### src/rtl/cpu_pkg.sv
// Shared definitions for the 8-bit CPU control path: opcodes, T-states and control-word bits.
package cpu_pkg;

   typedef enum logic [3:0] {
      OpNop = 4'h0,
      OpLda = 4'h1,
      OpAdd = 4'h2,
      OpSub = 4'h3,
      OpSta = 4'h4,
      OpLdi = 4'h5,
      OpJmp = 4'h6,
      OpJc  = 4'h7,
      OpJz  = 4'h8,
      OpOut = 4'hE,
      OpHlt = 4'hF
   } opcode_e;

   typedef enum logic [2:0] {
      T0 = 3'd0,
      T1 = 3'd1,
      T2 = 3'd2,
      T3 = 3'd3,
      T4 = 3'd4
   } tstate_e;

   localparam int unsigned CtrlW = 16;

   // Control-word bit positions
   localparam int unsigned CW_HLT_BIT = 15;
   localparam int unsigned CW_MI_BIT  = 14;
   localparam int unsigned CW_RI_BIT  = 13;
   localparam int unsigned CW_RO_BIT  = 12;
   localparam int unsigned CW_IO_BIT  = 11;
   localparam int unsigned CW_II_BIT  = 10;
   localparam int unsigned CW_AI_BIT  = 9;
   localparam int unsigned CW_AO_BIT  = 8;
   localparam int unsigned CW_EO_BIT  = 7;
   localparam int unsigned CW_SU_BIT  = 6;
   localparam int unsigned CW_BI_BIT  = 5;
   localparam int unsigned CW_OI_BIT  = 4;
   localparam int unsigned CW_CE_BIT  = 3;
   localparam int unsigned CW_CO_BIT  = 2;
   localparam int unsigned CW_J_BIT   = 1;
   localparam int unsigned CW_FI_BIT  = 0;

   // Control-word masks
   localparam logic [CtrlW-1:0] CW_HLT = 16'h8000;
   localparam logic [CtrlW-1:0] CW_MI  = 16'h4000;
   localparam logic [CtrlW-1:0] CW_RI  = 16'h2000;
   localparam logic [CtrlW-1:0] CW_RO  = 16'h1000;
   localparam logic [CtrlW-1:0] CW_IO  = 16'h0800;
   localparam logic [CtrlW-1:0] CW_II  = 16'h0400;
   localparam logic [CtrlW-1:0] CW_AI  = 16'h0200;
   localparam logic [CtrlW-1:0] CW_AO  = 16'h0100;
   localparam logic [CtrlW-1:0] CW_EO  = 16'h0080;
   localparam logic [CtrlW-1:0] CW_SU  = 16'h0040;
   localparam logic [CtrlW-1:0] CW_BI  = 16'h0020;
   localparam logic [CtrlW-1:0] CW_OI  = 16'h0010;
   localparam logic [CtrlW-1:0] CW_CE  = 16'h0008;
   localparam logic [CtrlW-1:0] CW_CO  = 16'h0004;
   localparam logic [CtrlW-1:0] CW_J   = 16'h0002;
   localparam logic [CtrlW-1:0] CW_FI  = 16'h0001;

   // Fetch words shared by every opcode
   localparam logic [CtrlW-1:0] FETCH0_W = CW_CO | CW_MI;
   localparam logic [CtrlW-1:0] FETCH1_W = CW_RO | CW_II | CW_CE;

endpackage

### src/rtl/microcode_rom.sv
// Combinational microcode: (opcode, T-state, flags) -> 16-bit control word.
module microcode_rom
   import cpu_pkg::*;
(
   input  logic [3:0]       opcode_i,
   input  logic [2:0]       step_i,
   input  logic             carry_i,
   input  logic             zero_i,
   output logic [CtrlW-1:0] word_o
);

   logic [CtrlW-1:0] ex2, ex3, ex4;

   // Execute-phase words per opcode; unlisted opcodes decode as NOP
   always_comb begin
      ex2 = '0;
      ex3 = '0;
      ex4 = '0;
      case (opcode_e'(opcode_i))
         OpLda: begin
            ex2 = CW_IO | CW_MI;
            ex3 = CW_RO | CW_AI;
         end
         OpAdd: begin
            ex2 = CW_IO | CW_MI;
            ex3 = CW_RO | CW_BI;
            ex4 = CW_EO | CW_AI | CW_FI;
         end
         OpSub: begin
            ex2 = CW_IO | CW_MI;
            ex3 = CW_RO | CW_BI;
            ex4 = CW_EO | CW_AI | CW_SU | CW_FI;
         end
         OpSta: begin
            ex2 = CW_IO | CW_MI;
            ex3 = CW_AO | CW_RI;
         end
         OpLdi: ex2 = CW_IO | CW_AI;
         OpJmp: ex2 = CW_IO | CW_J;
         OpJc:  ex2 = carry_i ? (CW_IO | CW_J) : '0;
         OpJz:  ex2 = zero_i ? (CW_IO | CW_J) : '0;
         OpOut: ex2 = CW_AO | CW_OI;
         OpHlt: ex2 = CW_HLT;
         default: ;
      endcase
   end

   // Select the word for the requested T-state; steps past T4 read as zero
   always_comb begin
      word_o = '0;
      case (tstate_e'(step_i))
         T0: word_o = FETCH0_W;
         T1: word_o = FETCH1_W;
         T2: word_o = ex2;
         T3: word_o = ex3;
         T4: word_o = ex4;
         default: word_o = '0;
      endcase
   end

endmodule

### src/rtl/control_sequencer.sv
// T-state counter, halt latch and control-word gating for the 8-bit CPU.
module control_sequencer
   import cpu_pkg::*;
#(
   parameter int unsigned NUM_STEPS = 5,
   parameter bit          EARLY_END = 1'b1
) (
   input  logic             clk_i,
   input  logic             rst_ni,
   input  logic             run_en_i,
   input  logic [3:0]       opcode_i,
   input  logic             carry_flag_i,
   input  logic             zero_flag_i,
   output logic [CtrlW-1:0] ctrl_o,
   output logic [2:0]       step_o,
   output logic             halted_o
);

   localparam logic [2:0] LastStep = 3'(NUM_STEPS - 1);

   logic [2:0]       step_q, step_d, step_nxt;
   logic             halted_q, halted_d;
   logic [CtrlW-1:0] word_cur, word_nxt;

   assign step_nxt = step_q + 3'd1;

   microcode_rom u_rom_cur (
      .opcode_i (opcode_i),
      .step_i   (step_q),
      .carry_i  (carry_flag_i),
      .zero_i   (zero_flag_i),
      .word_o   (word_cur)
   );

   // Lookahead copy decides whether the instruction can end early
   microcode_rom u_rom_nxt (
      .opcode_i (opcode_i),
      .step_i   (step_nxt),
      .carry_i  (carry_flag_i),
      .zero_i   (zero_flag_i),
      .word_o   (word_nxt)
   );

   // Next-state: halt latch, wrap, early end or plain increment
   always_comb begin
      step_d   = step_q;
      halted_d = halted_q;
      if (run_en_i && !halted_q) begin
         if (word_cur[CW_HLT_BIT]) begin
            halted_d = 1'b1;  // step freezes at the HLT T-state
         end else if (step_q == LastStep) begin
            step_d = '0;
         end else if (EARLY_END && (step_q != '0) && (word_nxt == '0)) begin
            step_d = '0;
         end else begin
            step_d = step_nxt;
         end
      end
   end

   // State registers with asynchronous active-low reset
   always_ff @(posedge clk_i or negedge rst_ni) begin
      if (!rst_ni) begin
         step_q   <= '0;
         halted_q <= 1'b0;
      end else begin
         step_q   <= step_d;
         halted_q <= halted_d;
      end
   end

   // Gate the word so a stalled or halted cycle never repeats CE or a RAM write
   always_comb begin
      ctrl_o = '0;
      if (rst_ni && run_en_i && !halted_q) ctrl_o = word_cur;
   end

   assign step_o   = step_q;
   assign halted_o = halted_q;

endmodule
### config.mk
export PLATFORM = ihp-sg13g2
export DESIGN_NAME = control_sequencer
export DESIGN_NICKNAME = d
export VERILOG_FILES = /design/src/rtl/cpu_pkg.sv /design/src/rtl/microcode_rom.sv /design/src/rtl/control_sequencer.sv
export SDC_FILE = /design/constraint.sdc
export NUM_CORES = 1
export LEC_CHECK = 0
export ABC_AREA = 1
export BUFFER_PORTS_ARGS = -buffer_cell sg13g2_buf_2
export CAP_MARGIN = 20
export CORE_AREA = 18 18 81 84
export DETAILED_ROUTE_END_ITERATION = 6
export DIE_AREA = 0 0 99 102
export GPL_TIMING_DRIVEN = 0
export SLEW_MARGIN = 20
export SYNTH_ARGS = -nofsm -noshare
export SYNTH_HDL_FRONTEND = slang
export SYNTH_SLANG_ARGS = --single-unit
### constraint.sdc
create_clock -name clk_i -period 2.4 [get_ports clk_i]
set_input_delay 0.48 -clock clk_i [delete_from_list [all_inputs] [get_ports clk_i]]
set_output_delay 0.48 -clock clk_i [all_outputs]
set_load 0.01 [all_outputs]
==> results of run 1 <==
## flip-flops by register name (all words and copies together), names as in the netlist
name      count
halted_o      1
step_o        3
## layout make-up
class / instances / area share, %
plain buffers: 2 / 1.31
clock buffers: 3 / 2.46
inverters: 19 / 10.2
multi-input cells: 57 / 45.4
flip-flops and latches: 4 / 17.7
repair buffers: 28 / 23.0
## per-layer routing
metal | vias up | track usage, %
Metal5 | - | 0
Metal2 | 237 | 9.50
Metal4 | 0 | 0.188
Metal1 | 319 | -
Metal3 | 19 | 4.61
## cells in the final DEF, fill, tap and decap left out, types with 2 or more instances in the layout
cell	count
a22oi_1	2
nand2_1	12
buf_1	2
a21oi_1	2
nor2b_1	2
nor3_1	2
nand2_2	5
buf_2	31
inv_2	2
nand3_1	6
nor4_1	2
nor2_1	13
inv_1	16
dfrbpq_1	4
nor2_2	3
o21ai_1	6
## kinds of logic (layout without fill, tap and decap cells)
logic type             after synthesis  after routing  share of synthesized area [%]
buffers and inverters               21             52                           15.4
AND/OR/NAND/NOR                     47             47                           49.5
flip-flops                           4              4                           23.7
AO/OA/AOI/OAI                       10             10                           11.4
## power by group
group / internal, mW / total, mW / switching [mW]
Sequential: 0.0877 / 0.0877 / 0
Combinational: 0.00631 / 0.0168 / 0.0104
Clock: 0.0244 / 0.0412 / 0.0167
Total: 0.118 / 0.146 / 0.0271
## stage by stage
step	hold WS, ns	util (%)	cell area (um2)
final	0.308	27.6	1110
after detailed placement	0.303	26.9	1080
after floorplan	0.304	-	826
after global routing	0.341	27.6	1110
after CTS	0.312	27.6	1110
after global placement	0.292	26.9	1080
## tightest hold or removal path, cell delays in order (launching register included)
cell and delay (ns):
dfrbpq_1 0.19, inv_1 0.04, o21ai_1 0.04
## path summary, 6_finish.rpt
kind | slack [ns] | end | from
min reg2reg | 0.31 | halted_o | halted_o
min | 0.31 | halted_o | halted_o
max in group asynchronous | 1.82 | step_o[0] | rst_ni
min in group asynchronous | 0.56 | step_o[1] | rst_ni
max reg2reg | 1.41 | step_o[2] | step_o[1]
max | 0.64 | ctrl_o[7] | run_en_i
==> results.md, run 1 <==
- Fill cells: 300
- Final WS setup: 0.637 ns
- Clock latency on the worst-skew pair: 0.14 ns
- CP peak stage delay: 0.19 ns
- Core area: between 4000 and 5000 um2
- DRC Markers: 0
- CP Cell Sequence: buf_2, inv_1, nor2_2, nand2_2, inv_2, nand4_1, inv_1, buf_1, buf_2
- Mapped Cells: just over 80
- Diodes inserted: 0
- Antenna violations before repair: 0
- Vias per cell: 5.09
- Hold Path Class: flop to flop
- Multi-input logic area: 503 um2
- Syn. warnings: 1
- Delay-heaviest family, CP: buffers and inverters
- I/O Buffers: 28
- Hold path depth: 2
- Routability Congestion: 0.478
- Fin Clk Skew: around 0.0028 ns
- Worst-Margin Slew: about 0.21 ns
- Storage element area: about 200 um2
- Pwr Total: 0.146 mW
- Share of cells above drive strength 1: a little under two fifths
- # resized after CTS: 0
- Leakage: approximately 180 nW
- Dominant cell type by area after synthesis: dfrbpq_1
- Count of final setup violators: 0
- Cell Area, Synth: 826 um2
- Max VDD drop: around 0.0006 V
- CTS tree: built
- Req. time, crit path: approximately 1.9 ns
- Ys flop type: dfrbpq_1
- Hold-fix buffers, CTS: 0
- Worst EP arrival: ~1.3 ns
- Sequential area share after synthesis: 23.7%
- Distinct cell type count after synthesis: 18
- Final setup TNS: 0 ns
- WL final: 2.33 mm
- Slew headroom: 91.5%
- Grt ovf: 0
- HPWL Detailed: ~2 mm
- Critical path class: input port to output port
- H-tree Lvls: 1
- Synthesized flop and latch total: 4
- CP endpoint kind: output port
- Number of setup buffers added after CTS: 0
- Worst-path clk slew: ~0.03 ns
- Row count: 17
- Max-fanout violation count: 0
- Syn_nets: 91
- CTS Root Cell: buf_2
- Synth top area share: 23.7%
- 1st-pass router iterations: 4
- Cells on worst reg2reg path: 6
- Pwr/cell area: 132 nW/um2
- Fmax: about 570 MHz
- Post-route ant nets: 0
- Pre-CTS setup slack: 0.641 ns
- Die area: 10,100 um2
- Period minus WS final: approximately 1.8 ns
- Fin. max-slew vios: 0
- Num Clock Sinks: 4
- All-layer global routing usage: about 3.4%
- Crit share post-route: around 73%
- Synth area leaders: dfrbpq_1 (24%), nor2_1 (11%), inv_1 (11%)
- WL per Instance: about 21 um
- First-pass GRT wire length: approximately 3.8 mm
- Max-cap violations: 0
- Post-placement cell count: 110
- Synth Area per Inst: 10.1 um2
- Nets@finish: around 120
- IO Count: 29
- Vias in the first global route: 600
- Final Hold Fails: 0
- CTS Buf Count: 3
- Worst-path maximum fanout: 6
- RSZ-0062 raised after global routing: false
- Critical path buffer and inverter count: 6
- Synth-to-Final Area Change: 34.1%
- Critical path launch point type: input port
- Metal4 wire length: ~79 um
- Highest metal used: Metal4
- Starting Density: 20.6%
- DIE HEIGHT: 102 um
- Clock Tree Buf Depth: 2
- Die width: 99 um
- Slowest CP cell: nand4_1
- Largest net degree at the start of global routing: 9
- DRT iter0 DRCs: 56
- Outcome: completed
- Worst path depth: 9
- Post-synth top cells: inv_1 (16), nor2_1 (13), nand2_1 (12)
- Top-count cell post-synth: inv_1
- Via count: between 500 and 600
- Metal2 wire length: 1.35 mm
- Post-Layout Cell Count: 113
- TAP cells: 0
- Metal3 WL: 908 um
Power figures use the tool's default switching activity.
==> inputs of run 2 (changes only) <==
--- a/config.mk
+++ b/config.mk
@@ -5,7 +5,7 @@
 export SDC_FILE = /design/constraint.sdc
 export NUM_CORES = 1
 export LEC_CHECK = 0
-export ABC_AREA = 1
+export ABC_AREA = 0
 export BUFFER_PORTS_ARGS = -buffer_cell sg13g2_buf_2
 export CAP_MARGIN = 20
 export CORE_AREA = 18 18 81 84
==> constraint.sdc (replaced) <==
create_clock -name clk_i -period 1.5 [get_ports clk_i]
set_input_delay 0.3 -clock clk_i [delete_from_list [all_inputs] [get_ports clk_i]]
set_output_delay 0.3 -clock clk_i [all_outputs]
set_load 0.01 [all_outputs]
==> run 2 against run 1 <==
Compared with the run above: flip-flop and latch count is the same; non-clock buffer count grew 13; clock skew is essentially flat; combinational power grew to 18 times the previous value; worst setup slack lost 0.56 ns; global-route usage grew 0.47 points; critical path depth shrank 2; largest power group is now combinational logic.
==> results.md, run 2 <==
- Largest net degree at the start of global routing: 9
- Metal3 WL: around 1.2 mm
- Core area: 4010 um2
- Antenna violations before repair: 0
- R2R setup slack: 0.54 ns
- Metal4 wire length: 22 um
- Metal2 wire length: 1.55 mm
- Pwr Total: 0.597 mW
- Synth-to-Final Area Change: 41.3%
- Critical R2R Capture: step_o[2]
- Cell mode on critical path: buf_2
- Leakage: 174 nW
- Final setup TNS: 0 ns
- CP endpoint kind: output port
- Row count: 17
- Max VDD drop: approximately 0.0027 V
- Pre-CTS setup slack: -0.113 ns
- Final Hold Fails: 0
- First-pass GRT wire length: 4.35 mm
- Worst-Margin Slew: 0.181 ns
- Mapped Cells: 76
- CTS Root Cell: buf_2
- DRT iter0 DRCs: 51
- Hold-fix buffers, CTS: 0
- Period minus WS final: 1.42 ns
- Slew headroom: a little over 90%
- Delay-heaviest family, CP: simple AND/OR/NAND/NOR gates
- Hold Path Class: flop to flop
- Max FFs per register: 3
- Share of cells above drive strength 1: 38.8%
- Fin Clk Skew: 0.00231 ns
- Vias in the first global route: ~680
- CP peak stage delay: 0.18 ns
- WL per Instance: 23.6 um
- Synthesized flop and latch total: 4
- IO Count: 29
- Critical path buffer and inverter count: 3
- DIE HEIGHT: 102 um
- Worst path depth: 7
- Starting Density: 23.2%
- Post-placement cell count: 109
- Max-fanout violation count: 0
- I/O Buffers: 26
- Routability Congestion: roughly 0.48
- Num Clock Sinks: 4
- HPWL Detailed: 2.26 mm
- Placed Area: 1220 um2
- Post-route core utilization: 32.8%
- Vias per cell: 5.65
- Critical path class: input port to output port
- Most common cell after layout, fill and taps aside: buf_2
- Min Hold Slack: ~0.31 ns
- DRC Markers: 0
- Clock latency on the worst-skew pair: 0.14 ns
- Final WS setup: 0.0776 ns
- Ys flop type: dfrbpq_1
- Distinct cell type count after synthesis: 27
- All-layer global routing usage: 3.91%
- Crit. Startpoint: opcode_i[1]
- Slowest CP cell: nor4_2
- Most frequent cells in the layout: buf_2 (35), nand3_1 (9), nor2_1 (8)
- Diodes inserted: 0
- Fin. max-slew vios: 0
- Cell Area, Synth: 931 um2
- Top-count cell post-synth: nand3_1
- Max-cap violations: 0
- Crit path capture: ctrl_o[6]
- Via count: 655
- Outcome: completed
- Post-route ant nets: 0
- Critical path launch point type: input port
- Clock Tree Buf Depth: 2
- Dominant cell type by area after synthesis: dfrbpq_1
- Post-route cell area: between 1000 and 1500 um2
- CP Cell Sequence: buf_2, buf_2, nor2b_2, nand3b_1, nor4_2, and2_1, buf_2
- Nets@finish: 127
- Pwr/cell area: between 400 and 500 nW/um2
- WL final: around 2.7 mm
- Count of final setup violators: 0
- Fmax: 703 MHz
- Hold_sp: halted_o
- Synth area leaders: dfrbpq_1 (21%), nand3_1 (8.8%), nor4_1 (7.0%)
- CTS tree: built
- Synth Area per Inst: 12.2 um2
- Post-synth top cells: nand3_1 (9), nor2_1 (8), nand2b_1 (7)
- Worst EP arrival: roughly 1.1 ns
- Sequential area share after synthesis: 21.1%
- Die width: roughly 99 um
- Worst-path maximum fanout: 8
- Syn. warnings: 1
- Worst-path clk slew: ~0.030 ns
- TAP cells: 0
- CTS Buf Count: 3
- Post-Layout Cell Count: 116
- Synth top area share: 21.1%
- Die area: between 10,000 and 15,000 um2
- Reg-to-reg startpoint: step_o[1]
- Syn_nets: 85
- Crit share post-route: between 90% and 100%
- Req. time, crit path: 1.20 ns
- Grt ovf: 0
- Cells on worst reg2reg path: 5
- 1st-pass router iterations: 4
- H-tree Lvls: 1
==> run 2: final cells by class <==
cell class,count,area (um2)
Timing Repair Buffer,37,327
Buffer,6,90.7
Inverter,4,21.8
Fill cell,285,2690
Sequential cell,4,196
Clock buffer,3,27.2
Multi-Input combinational cell,62,653
==> run 2: repair_timing <==
action,4_1_cts,5_1_grt
pin swaps,1,2
gates resized for setup,3,7
setup endpoints to repair,8,9
setup buffers,2,2
==> run 2: worst min-delay path by stage <==
stage	end	slack, ns	cells after the start
after floorplan	halted_o	0.31	1
after global placement	halted_o	0.29	1
after detailed placement	halted_o	0.30	1
after CTS	halted_o	0.31	1
after global routing	halted_o	0.33	1
final	halted_o	0.31	1
==> run 2: report_power, final <==
| group | total, mW | internal [mW] | switching (mW) |
|---|---|---|---|
| clock | 0.0668 | 0.0390 | 0.0276 |
| sequential | 0.221 | 0.199 | 0.0223 |
| combinational | 0.309 | 0.145 | 0.164 |
| total | 0.597 | 0.383 | 0.214 |
==> run 2: kinds of logic after synthesis <==
family	Yosys count	synth area share [%]
and+or+nand+nor	52	54.0
muxes	1	1.95
AOI/OAI and AO/OA	8	9.35
buffers and inverters	10	12.1
xor gates and xnor gates	1	1.56
DFF	4	21.1
==> run 2: worst reg2reg max path: cells and delay by family, from the launching register on <==
family                 cells  stage delay, ns
DFF                        1            0.19
buffers and inverters      1            0.13
muxes                      1            0.16
and+or+nand+nor            3            0.37
==> run 2: layer usage <==
layer   share of wire (%)  vias to the layer above  global-route usage (%)
Metal5                  0                        -                       0
Metal1                  -                      349                       -
Metal3                 42                        8                    5.54
Metal4               0.81                        0                       0
Metal2                 57                      298                    10.6
